## config.mk

```make
export PLATFORM = asap7
export DESIGN_NAME = fill_blitter
export DESIGN_NICKNAME = d
export VERILOG_FILES = /design/src/rtl/fill_blitter.sv
export SDC_FILE = /design/constraint.sdc
export NUM_CORES = 1
export LEC_CHECK = 0
export BUFFER_PORTS_ARGS = -buffer_cell BUFx2_ASAP7_75t_R
export CAP_MARGIN = 10
export CORE_MARGIN = 1
export CORE_UTILIZATION = 40
export CORNER = TC
export CTS_BUF_LIST = BUFx4_ASAP7_75t_R
export DETAILED_ROUTE_END_ITERATION = 10
export PLACE_DENSITY = 0.75
export SLEW_MARGIN = 25
export SYNTH_ARGS = -nofsm -noshare
export SYNTH_HDL_FRONTEND = slang
export SYNTH_SLANG_ARGS = --single-unit
```

## constraint.sdc

```tcl
# times in ps, capacitances in fF
create_clock -name clk -period 450 [get_ports clk]
set_clock_uncertainty 5 [all_clocks]
set_input_delay 90 -clock clk [delete_from_list [all_inputs] [get_ports clk]]
set_output_delay 90 -clock clk [all_outputs]
set_load 0.5 [all_outputs]
```

## src/rtl/fill_blitter.sv

```systemverilog
// rtl/fill_blitter.sv - rectangle fill engine streaming raster-order pixel writes to a framebuffer
// Define FILL_BLITTER_CLIP_EN to clip rectangles to the H_RES x V_RES framebuffer.
module fill_blitter #(
  parameter int H_RES = 320,
  parameter int V_RES = 240
) (
  input  logic        clk,
  input  logic        rst,
  input  logic        cmd_valid,
  output logic        cmd_ready,
  input  logic [8:0]  cmd_x,
  input  logic [7:0]  cmd_y,
  input  logic [8:0]  cmd_w,
  input  logic [7:0]  cmd_h,
  input  logic [7:0]  cmd_color,
  output logic        wr_valid,
  input  logic        wr_ready,
  output logic [16:0] wr_addr,
  output logic [7:0]  wr_data,
  output logic        busy,
  output logic        done
);
  typedef enum logic [1:0] {IDLE, RUN, DONE} state_t;
  state_t state, state_nxt;

  localparam logic [16:0] ROW_STEP = 17'(H_RES);

  logic [8:0]  w_eff, w_reg, col_left;
  logic [7:0]  h_eff, row_left;
  logic [16:0] row_base, start_addr;
  logic        accept, hs, last_col, last_pix;

`ifdef FILL_BLITTER_CLIP_EN
  localparam logic [9:0] HR = 10'(H_RES);
  localparam logic [8:0] VR = 9'(V_RES);
  logic [9:0] x_room;
  logic [8:0] y_room;

  always_comb begin
    x_room = ({1'b0, cmd_x} >= HR) ? 10'd0 : HR - {1'b0, cmd_x};
    y_room = ({1'b0, cmd_y} >= VR) ? 9'd0 : VR - {1'b0, cmd_y};
    w_eff  = ({1'b0, cmd_w} < x_room) ? cmd_w : x_room[8:0];
    h_eff  = ({1'b0, cmd_h} < y_room) ? cmd_h : y_room[7:0];
  end
`else
  assign w_eff = cmd_w;
  assign h_eff = cmd_h;
`endif

  // One multiply per command for the start address; per-pixel stepping is additive.
  assign start_addr = 17'(32'(cmd_y) * 32'(ROW_STEP) + 32'(cmd_x));

  assign accept   = cmd_valid && (state == IDLE);
  assign hs       = (state == RUN) && wr_ready;
  assign last_col = (col_left == 9'd1);
  assign last_pix = last_col && (row_left == 8'd1);

  assign cmd_ready = (state == IDLE);
  assign wr_valid  = (state == RUN);
  assign busy      = (state != IDLE);
  assign done      = (state == DONE);

  always_ff @(posedge clk or posedge rst) begin
    if (rst) state <= IDLE;
    else     state <= state_nxt;
  end

  always_comb begin
    state_nxt = state;
    case (state)
      IDLE: if (cmd_valid) state_nxt = (w_eff == 9'd0 || h_eff == 8'd0) ? DONE : RUN;
      RUN:  if (wr_ready && last_pix) state_nxt = DONE;
      DONE: state_nxt = IDLE;
      default: state_nxt = IDLE;
    endcase
  end

  always_ff @(posedge clk or posedge rst) begin
    if (rst) begin
      wr_addr  <= '0;
      wr_data  <= '0;
      row_base <= '0;
      w_reg    <= '0;
      col_left <= '0;
      row_left <= '0;
    end else if (accept) begin
      wr_addr  <= start_addr;
      row_base <= start_addr;
      wr_data  <= cmd_color;
      w_reg    <= w_eff;
      col_left <= w_eff;
      row_left <= h_eff;
    end else if (hs) begin
      // Address after the final pixel runs on to the next row, but wr_valid is already low.
      if (last_col) begin
        wr_addr  <= row_base + ROW_STEP;
        row_base <= row_base + ROW_STEP;
        col_left <= w_reg;
        row_left <= row_left - 8'd1;
      end else begin
        wr_addr  <= wr_addr + 17'd1;
        col_left <= col_left - 9'd1;
      end
    end
  end
endmodule

```

**Word-level counts from Yosys, hierarchy flattened**

Cells that the tools add are included.

- Equality and inequality tests: 6
- Add/subtract/negate cells: 5
- Reduce and logical (&&, ||, !) cells: 13
- Mux-type cells: 16
- Multipliers: 1

Operators by type and width:

| kind | number |
|---|---|
| 17-bit 2-to-1 mux | 6 |
| 9-bit 2-to-1 mux | 3 |
| 8-bit 2-to-1 mux | 3 |
| 17-bit by 1-bit adder with 17-bit output (second input constant) | 1 |
| 17-bit by 9-bit adder with 17-bit output | 1 |
| 17-bit by 9-bit adder with 17-bit output (second input constant) | 1 |
| 8-bit by 3-bit multiplier with 11-bit output (second input constant) | 1 |
| 9-bit by 1-bit == test with 1-bit output (second input constant) | 1 |
| 9-bit zero test | 1 |
| 9-bit by 1-bit subtractor with 9-bit output (second input constant) | 1 |
| 8-bit by 1-bit == test with 1-bit output (second input constant) | 1 |
| 8-bit zero test | 1 |
| 8-bit by 1-bit subtractor with 8-bit output (second input constant) | 1 |
| 2-bit 2-to-1 mux | 3 |
| 2-bit nonzero test | 3 |
| 1-bit logical AND | 4 |
| 2-bit one-hot mux with 2 select lines | 1 |
| 2-bit AND reduction | 2 |
| 2-bit by 1-bit == test with 1-bit output (second input constant) | 1 |
| 2-bit == test (second input constant) | 1 |
| 2-bit zero test | 1 |
| 2-bit by 1-bit != test with 1-bit output (second input constant) | 1 |
| 2-bit != test (second input constant) | 1 |
| 1-bit logical OR | 1 |

- Input bits: 46
- Word-level logic and storage cells: 48
- Output and inout bits: 29
- Register bits: 70

**Logic depth before layout (Yosys ltp)**

Gate-level depths: netlist of the first run.

- Word-level depth: 5
- Gate-level depth with buffers: 12
- Depth with buffers taken out: 12

**Worst setup path after synthesis of the first run**

Ideal clock, no wire load.

- Path kind: register -> register
- Start point: reg wr_addr[1]
- End point: reg wr_addr[16]
- Data arrival time: 430.4 ps
- Setup slack: 6.1 ps
- Required time: 436.5 ps
- Stages on the path, launching flop included: 9
- Library setup time: 8.5 ps
- Period minus slack after synthesis: 443.9 ps
- Buffers on the path: 0
- Cell sequence: DFFASRHQNx1 -> OR5x1 -> OR3x1 -> OR4x1 -> OR3x2 -> OR4x1 -> OR4x1 -> AO221x1 -> OA211x2

- Longest elaborated chain between the ends: 4

Ends and longest elaborated chain:

| element | line | source |
|---|---|---|
| start, declared | 18 | `output logic [16:0] wr_addr,` |
| start signal, assigned | 87 | `wr_addr <= start_addr;` |
| start signal, assigned | 96 | `wr_addr <= row_base + ROW_STEP;` |
| start signal, assigned | 101 | `wr_addr <= wr_addr + 17'd1;` |
| 17-bit by 1-bit adder with 17-bit output | 101 |  |
| 17-bit 2-to-1 mux | 95 | `if (last_col) begin` |
| 17-bit 2-to-1 mux | 93 | `end else if (hs) begin` |
| 17-bit 2-to-1 mux | 86 | `end else if (accept) begin` |

Every way passes these cells. The select of a mux whose other input is x is not followed.
A chain may end at the register's enable or synchronous reset.

**Final worst setup path of the first run**

- Start point: reg wr_addr[4]
- End point: reg wr_addr[16]

The elaborated chain is that of the path after synthesis.

==> flow_summary.ini, run 1 <==
[setup_path]
required_ps = 504
critical-path-top-delay-family = simple AND/OR/NAND/NOR gates
cp.buffers_inverters = 0
endpoint_kind = flip-flop
r2r_end = wr_addr[16]
slowest_stage = DFFASRHQNx1
cp-start-kind = flip-flop
crit_fanout = 6
slowest_delay_ps = 73
r2r_start = wr_addr[4]
crit_chain = OR5x1 -> OR3x1 -> OR4x1 -> OR3x2 -> OR4x1 -> OR4x1 -> AO221x1 -> OA211x2
path_class = flip-flop to flip-flop
arrival_ps = 485
rr_worst_depth = 8
r2r_slack_ps = 19
critPathMostFrequentCell = OR4x1

[floorplanning]
die_height_um = 15.51
core_area_um2 = 177.9
dieArea_um2 = 240.7
initial_core_util_pct = 41.07
top_level_ports = 75
die_width_um = 15.51
rows = 49

[pwr]
clock_power_share_pct = 12.0
p_int_mw = 0.5804
p_total_mw = 0.9191
sequentialPowerShare_pct = 42.1
switchingPower_mw = 0.3386
ir_drop_v = 0.002244
pwr-share-comb_pct = 45.9
p_leak_nw = 61.36
cellPowerDensity_nw_per_um2 = 10760
sw_frac_of_total_pct = 36.84

[drt]
m2_length_um = 572
via_count = 5730
routed_wl_mm = 1.594
firstDrtPassIters = 4
detail-route-antenna-nets = 0
drc = 0
m3WireLength_um = 776
wl_per_cell_um = 2.005
detail_route.iter0.violations = 174
viasPerCell = 7.208
wl_m4_um = 188

[clock_tree]
cts_max_level = 3
numClockSinks = 70
cts.repair.resized = 0
clk_pin_slew_ps = 24
cts_buffers = 9
cts_root_buffer = BUFx4
clk_latency_ps = 64
post-cts-setup-buffers = 0
hold_buffers = 0
cts_buffer_depth = 2
tritoncts = done

[layout]
post-route-util_pct = 48.02
area_growth_pct = 16.92
insertedDiodeCount = 0
reg.largest.list = row_base x17, wr_addr x17
nets = 741
layout-drive-gt1-share_pct = 35.72
fill_cells = 908

[placement]
gp_congestion = 0.5612
dpl.hpwl_mm = 1.184
numPortBuffers = 74

[global_routing]
track_usage_pct = 8.064
grt_max_degree = 38
grt_pass1_vias = 5257
grt_pass1_wl_mm = 2.554
grt_overflow = 0

[synth]
ys_types = 35
synth.avg_cell_area_um2 = 0.1328
syn_area_um2 = 73.06
ys_seq_area_share_pct = 36.32
yosysWarnings = 1
syn-instance-count = 550
ys_ff_latch = 70

[sta]
fin_crit_ps = 430.7
finalMaxSlewViolations = 0
rsz0062_at_grt = no
tightest_slew_ps = 178.7
finalCritPeriodShare_pct = 95.72
max_slew_margin_pct = 44.17
fmax_ghz = 2.322
finalHoldViolCount = 0
setup_viol = 0

[min_path]
min_to = row_left[3]
min-delay-start = cmd_h[3]
holdPathStages = 3
hp-class = input port to flip-flop

[run_status]
status = finished clean

[run]
cap_viol_max_count = 0
-- worst min-delay path, cell delays in order --
cell     delay (ps)
BUFx2            17
AOI21x1          12
OAI22x1           8
-- stage by stage --
stage	setup TNS (ps)	hold WS, ps	cell area [um^2]	setup WS, ps	std cells
2_1_floorplan	0	49.22	76.08	6.093	619
3_3_place_gp	0	50.96	84.01	1.473	779
3_5_place_dp	-2.924	51.28	84.01	-2.854	779
4_1_cts	0	38.65	85.42	21.07	795
5_1_grt	0	36.05	85.42	10.43	795
6_report	0	41.27	85.42	19.27	795
-- worst max path at each step --
stage / slack [ps] / from / cells past startpoint / end
floorplan: 6 / wr_addr[1] / 8 / wr_addr[16]
global placement: 1 / cmd_y[1] / 13 / wr_addr[16]
detailed placement: -3 / cmd_y[1] / 13 / wr_addr[16]
CTS: 21 / wr_addr[4] / 8 / wr_addr[16]
global route: 10 / wr_addr[4] / 8 / wr_addr[16]
finish: 19 / wr_addr[4] / 8 / wr_addr[16]
-- area by class of cell --
cell class	instances	area [um^2]	share of cell area, %
tap	98	2.858	3.345
tie	70	3.062	3.584
timing repair buffer	99	7.757	9.080
clock inverter	7	0.4957	0.5803
multi-input combinational	386	41.33	48.39
clock buffer	9	0.9185	1.075
sequential	70	26.54	31.06
inverter	56	2.464	2.884
-- cells in the mapped netlist, drive strengths merged --
library cell	count	area, um^2
AND2	19	1.662
AND3	24	2.100
AND4	13	1.327
AND5	2	0.2333
AO21	49	4.287
AO221	7	1.021
AO31	1	0.2333
AO32	8	0.9331
AOI21	12	1.400
AOI211	1	0.1750
AOI22	10	1.458
AOI221	1	0.2041
BUF	37	2.697
DFFASRHQN	70	26.54
FA	3	0.6124
INV	56	2.449
NAND2	32	2.799
NAND3	1	0.1604
NOR2	25	2.187
NOR3	3	0.4811
OA21	43	4.389
OA211	20	2.333
OA22	2	0.2916
OA221	1	0.2333
OA33	2	0.2916
OAI21	22	2.566
OAI22	2	0.2916
OR2	14	1.225
OR3	27	2.377
OR4	10	1.021
OR5	2	0.2333
TIEHI	1	0.04374
XNOR2	22	3.528
XOR2	8	1.283
-- power by group through the flow --
stage	clock [mW]	combinational (mW)	sequential (mW)
3_5_place_dp	0	0.422	0.390
5_1_grt	0.119	0.443	0.392
6_report	0.110	0.422	0.387
2_1_floorplan	0	0.359	0.370
4_1_cts	0.112	0.422	0.385
3_3_place_gp	0	0.414	0.387
-- routing by layer --
| metal | up-vias | track usage (%) | share of wire (%) |
|---|---|---|---|
| M4 | 63 | 2.273 | 12 |
| M6 | 0 | 0 | 0 |
| M1 | 2137 | - | - |
| M2 | 3106 | 19.00 | 36 |
| M7 | - | 0 | 0 |
| M5 | 0 | 2.463 | 3.5 |
| M3 | 424 | 15.69 | 49 |
-- cells by family (layout without fill, tap and decap cells) --
group / count (synthesis) / after routing / synth area share, %
flops: 70 / 70 / 36.32
fa+ha+maj: 3 / 3 / 0.8382
simple gates: 172 / 172 / 21.63
other cells: 1 / 70 / 0.05987
buf+inv: 93 / 171 / 7.045
xor+xnor: 30 / 30 / 6.586
compound gates: 181 / 181 / 27.52
-- placed cells by master (no fill, tap or decap), types with 4 or more instances in the layout --
cell,netlist,final
AND4x1,13,13
NAND2x1,32,32
BUFx3,0,22
AO221x1,7,7
TIEHIx1,1,70
AOI21x1,12,12
AND3x1,24,24
NOR2x1,25,25
DFFASRHQNx1,70,70
OAI21x1,22,22
AND2x2,19,19
XOR2x2,8,8
OA211x2,20,20
BUFx4,0,9
INVx1,56,55
AO21x1,49,49
XNOR2x2,22,22
BUFx2,37,74
AO32x1,8,8
AOI22x1,10,10
OR2x2,14,14
OA21x2,43,43
INVx3,0,4
OR4x1,10,10
OR3x1,26,26
No activity file was read; power rests on OpenSTA's default activity.
==> inputs of run 2 (changes only) <==
--- a/config.mk
+++ b/config.mk
@@ -13,6 +13,7 @@
 export CTS_BUF_LIST = BUFx4_ASAP7_75t_R
 export DETAILED_ROUTE_END_ITERATION = 10
 export PLACE_DENSITY = 0.75
+export RECOVER_POWER = 100
 export SLEW_MARGIN = 25
 export SYNTH_ARGS = -nofsm -noshare
 export SYNTH_HDL_FRONTEND = slang
==> run 2 against run 1 <==
The run now ends with slew limit unresolved. Final cell count unchanged. Via count about the same. Critical path type unchanged. Global-route usage is the same. Final area shrank 0.39%. Critical endpoint unchanged. Clock power hardly changed. Wire length shrank 0.63%. Setup slack got worse by 4.2 ps. Power decreased by 0.31%. Core utilization fell by 0.19 points. Flip-flop and latch count did not move.
==> flow_summary.ini, run 2 (synthesized netlist as in run 1, its figures left out) <==
[run_status]
status = finished with violations
violations = slew limit

[floorplanning]
die_width_um = 15.51
dieArea_um2 = 240.7
die_height_um = 15.51
top_level_ports = 75
rows = 49
initial_core_util_pct = 41.07
core_area_um2 = 177.9

[sta]
tightest_slew_ps = 321.3
max_slew_margin_pct = -0.3920
fmax_ghz = 2.299
finalMaxSlewViolations = 12
fin_ws_ps = 15.09
whs_ps = 40.89
finalHoldViolCount = 0
rsz0062_at_grt = no
setup_viol = 0
finalCritPeriodShare_pct = 96.65
fin_crit_ps = 434.9

[placement]
gp_congestion = 0.5612
numPortBuffers = 74
post-place-cells = 779
dpl_cell_area_um2 = 84.01
preCtsSetupSlack_ps = -2.854
dpl.hpwl_mm = 1.184

[setup_path]
arrival_ps = 489
cp-start-kind = flip-flop
rr_worst_depth = 8
critPathMostFrequentCell = OR4x1
critical_path.endpoint = wr_addr[16]
path_class = flip-flop to flip-flop
startpoint = wr_addr[4]
endpoint_kind = flip-flop
slowest_delay_ps = 73
crit_fanout = 6
r2r_slack_ps = 15
r2r_start = wr_addr[4]
crit_chain = OR5x1 -> OR3x1 -> OR4x1 -> OR3x1 -> OR4x1 -> OR4x1 -> AO221x1 -> OA211x2
required_ps = 504
r2r_end = wr_addr[16]
slowest_stage = DFFASRHQNx1

[clock_tree]
cts.repair.resized = 0
hold_buffers = 0
tritoncts = done
cts_max_level = 3
clk_latency_ps = 64
clk_pin_slew_ps = 24
post-cts-setup-buffers = 0
cts_buffers = 9
numClockSinks = 70
cts_root_buffer = BUFx4
cts_buffer_depth = 2

[drt]
firstDrtPassIters = 4
viasPerCell = 7.203
m3WireLength_um = 772
detail-route-antenna-nets = 0
wl_per_cell_um = 1.992
drc = 0
wl_m4_um = 187
m2_length_um = 567
routed_wl_mm = 1.584
detail_route.iter0.violations = 166
via_count = 5726
topRoutingLayerUsed = M5

[layout]
layout_common_cells = BUFx2, DFFASRHQNx1, TIEHIx1
insertedDiodeCount = 0
area_growth_pct = 16.46
layout-drive-gt1-share_pct = 35.44
fill_cells = 914
nets = 741
final_common_cell = BUFx2
final_area_um2 = 85.09
final_cells = 795
reg.largest.list = row_base x17, wr_addr x17

[min_path]
hp-class = input port to flip-flop

[pwr]
cellPowerDensity_nw_per_um2 = 10770
p_total_mw = 0.9162
p_leak_nw = 60.35
ir_drop_v = 0.002214

[global_routing]
grt_pass1_wl_mm = 2.554
track_usage_pct = 8.064
grt_max_degree = 38
grt_overflow = 0
grt_pass1_vias = 5257

[run]
cap_viol_max_count = 0
==> run 2: power breakdown <==
group	internal (mW)	total, mW	switching (mW)
combinational	0.241	0.419	0.178
sequential	0.296	0.387	0.0907
clock	0.0416	0.110	0.0688
total	0.579	0.916	0.337
==> run 2: how the worst min path moves through the flow <==
stage,start,endpoint,slack (ps),depth (start not counted)
after CTS,cmd_h[3],row_left[3],39,3
final,cmd_h[3],row_left[3],41,3
after global placement,w_reg[4],w_reg[4],51,1
after global routing,cmd_color[5],wr_data[5],36,2
after detailed placement,w_reg[4],w_reg[4],51,1
after floorplan,w_reg[4],w_reg[4],49,1
==> run 2: critical path: cells and delay by family (launching register included) <==
kind,cells,cell delay (ps)
flops,1,73
simple gates,6,286
compound gates,2,63
==> run 2: routing by layer <==
| layer | global-route usage [%] | vias to the layer above |
|---|---|---|
| M1 | - | 2137 |
| M2 | 19.00 | 3105 |
| M3 | 15.69 | 424 |
| M4 | 2.273 | 60 |
| M5 | 2.463 | 0 |
| M6 | 0 | 0 |
| M7 | 0 | - |
==> run 2: metrics by stage <==
stage	util, %	setup TNS, ps
after floorplan	-	0
after global placement	47.23	0
after detailed placement	47.23	-2.924
after CTS	48.02	0
after global routing	47.83	0
final	47.83	0
==> run 2: final cells by class <==
type                    count  area [um^2]  share of cell area (%)
multi-input cells         386        41.32                   48.56
flip-flops and latches     70        26.54                   31.19
repair buffers             99        7.450                   8.756
tie cells                  70        3.062                   3.598
well taps                  98        2.858                   3.358
inverters                  56        2.449                   2.879
clock buffers               9       0.9185                   1.080
clock inverters             7       0.4957                  0.5826
==> inputs of run 3 (changes only) <==
--- a/config.mk
+++ b/config.mk
@@ -7,12 +7,14 @@
 export LEC_CHECK = 0
 export BUFFER_PORTS_ARGS = -buffer_cell BUFx2_ASAP7_75t_R
 export CAP_MARGIN = 10
+export CELL_PAD_IN_SITES_DETAIL_PLACEMENT = 0
+export CELL_PAD_IN_SITES_GLOBAL_PLACEMENT = 2
 export CORE_MARGIN = 1
-export CORE_UTILIZATION = 40
+export CORE_UTILIZATION = 36
 export CORNER = TC
 export CTS_BUF_LIST = BUFx4_ASAP7_75t_R
 export DETAILED_ROUTE_END_ITERATION = 10
-export PLACE_DENSITY = 0.75
+export PLACE_DENSITY = 0.92
 export RECOVER_POWER = 100
 export SLEW_MARGIN = 25
 export SYNTH_ARGS = -nofsm -noshare
==> run 3 against run 2 <==
Critical endpoint is now col_left[0]. Final area is 0.19% higher. Final cell count is 0.75% higher. The run now ends clean. Setup slack better by 11 ps. Count of clock-buffer cells in the layout stayed put. First-iteration DRC count is 28% lower. Largest cell class unchanged.
==> flow_summary.ini, run 3 (synthesized netlist as in run 1, its figures left out) <==
[placement]
dpl.hpwl_mm = 1.227
gp_congestion = 0.5603
numPortBuffers = 74
post-place-cells = 786
dpl_cell_area_um2 = 84.27

[pwr]
cellPowerDensity_nw_per_um2 = 10750
p_total_mw = 0.9162
p_leak_nw = 60.39
ir_drop_v = 0.002805

[setup_path]
critical-path-top-delay-family = simple AND/OR/NAND/NOR gates
required_ps = 492
crit_chain = AND3x1 -> BUFx2 -> NOR2x1 -> OAI21x1 -> OA211x2 -> AO21x1
slowest_stage = BUFx2
cp-start-kind = flip-flop
path_class = flip-flop to flip-flop
slowest_delay_ps = 109
arrival_ps = 466
endpoint_kind = flip-flop
crit_fanout = 45
cp.buffers_inverters = 1

[layout]
final-seq-area_um2 = 26.54
reg.largest.list = row_base x17, wr_addr x17
layout-drive-gt1-share_pct = 35.58
layout_common_cells = BUFx2, DFFASRHQNx1, TIEHIx1
final_area_um2 = 85.25
nets = 742
final_common_cell = BUFx2
area_growth_pct = 16.68
multiInputGateArea_um2 = 41.33
insertedDiodeCount = 0
final_cells = 801
fill_cells = 1074

[clock_tree]
cts_root_buffer = BUFx4
cts_buffer_depth = 2
numClockSinks = 70
clk_latency_ps = 65
clk_pin_slew_ps = 24
cts_max_level = 3
hold_buffers = 0
cts.repair.resized = 0
tritoncts = done
post-cts-setup-buffers = 0
cts_buffers = 9

[sta]
fin_crit_ps = 424.0
finalHoldViolCount = 0
setup_viol = 0
finalMaxSlewViolations = 0
finalCritPeriodShare_pct = 94.22
tightest_slew_ps = 236.8
max_slew_margin_pct = 26.01
fmax_ghz = 2.359
rsz0062_at_grt = no

[floorplanning]
core_area_um2 = 199.4
rows = 52
die_height_um = 16.25
die_width_um = 16.25
initial_core_util_pct = 36.64
top_level_ports = 75
dieArea_um2 = 263.9

[drt]
detail-route-antenna-nets = 0
via_count = 5746
drc = 0
m3WireLength_um = 835
m2_length_um = 649
wl_per_cell_um = 2.115
wl_m4_um = 163
firstDrtPassIters = 4
viasPerCell = 7.174
routed_wl_mm = 1.694
detail_route.iter0.violations = 119

[min_path]
hp-class = input port to flip-flop

[global_routing]
grt_overflow = 0
grt_pass1_vias = 5348
track_usage_pct = 7.811
grt_pass1_wl_mm = 2.669
grt_max_degree = 53

[run]
cap_viol_max_count = 0

[run_status]
status = finished clean
## run 3: layout make-up
| type | count | share of cell area [%] |
|---|---|---|
| Tap cell | 104 | 3.557 |
| Tie cell | 70 | 3.592 |
| Inverter | 56 | 2.873 |
| Timing Repair Buffer | 100 | 8.825 |
| Clock buffer | 9 | 1.077 |
| Sequential cell | 70 | 31.13 |
| Clock inverter | 6 | 0.4618 |
| Multi-Input combinational cell | 386 | 48.49 |
## run 3: worst paths after layout
check                              from           to  slack [ps]  cells after the start
setup reg to reg               state[1]  col_left[0]          26                      6
hold / removal             cmd_color[2]   wr_data[2]          40                      2
setup / recovery               state[1]  col_left[0]          26                      6
max in group asynchronous           rst     w_reg[0]         200                      3
min in group asynchronous           rst   wr_data[7]          57                      2
hold reg to reg                w_reg[4]     w_reg[4]          51                      1
## run 3: metrics by stage
| stage | setup WS (ps) | util, % | TNS, ps | hold slack, ps |
|---|---|---|---|---|
| after floorplan | 6.093 | - | 0 | 49.22 |
| final | 26.00 | 42.75 | 0 | 40.31 |
| after CTS | 29.26 | 42.92 | 0 | 36.40 |
| after global placement | 0.2389 | 42.26 | 0 | 51.65 |
| after global routing | 10.80 | 42.75 | 0 | 35.69 |
| after detailed placement | -3.194 | 42.26 | -3.194 | 52.08 |
## run 3: where the power goes
group / total (mW) / switching (mW) / internal, mW
logic: 0.421 / 0.179 / 0.241
registers: 0.387 / 0.0911 / 0.296
clock network: 0.109 / 0.0683 / 0.0403
## run 3: per-layer routing
metal | share of wire (%) | GRT usage, %
M7 | 0 | 0
M6 | 0 | 0
M5 | 2.7 | 1.908
M4 | 9.6 | 2.092
M3 | 49 | 15.82
M2 | 38 | 18.16
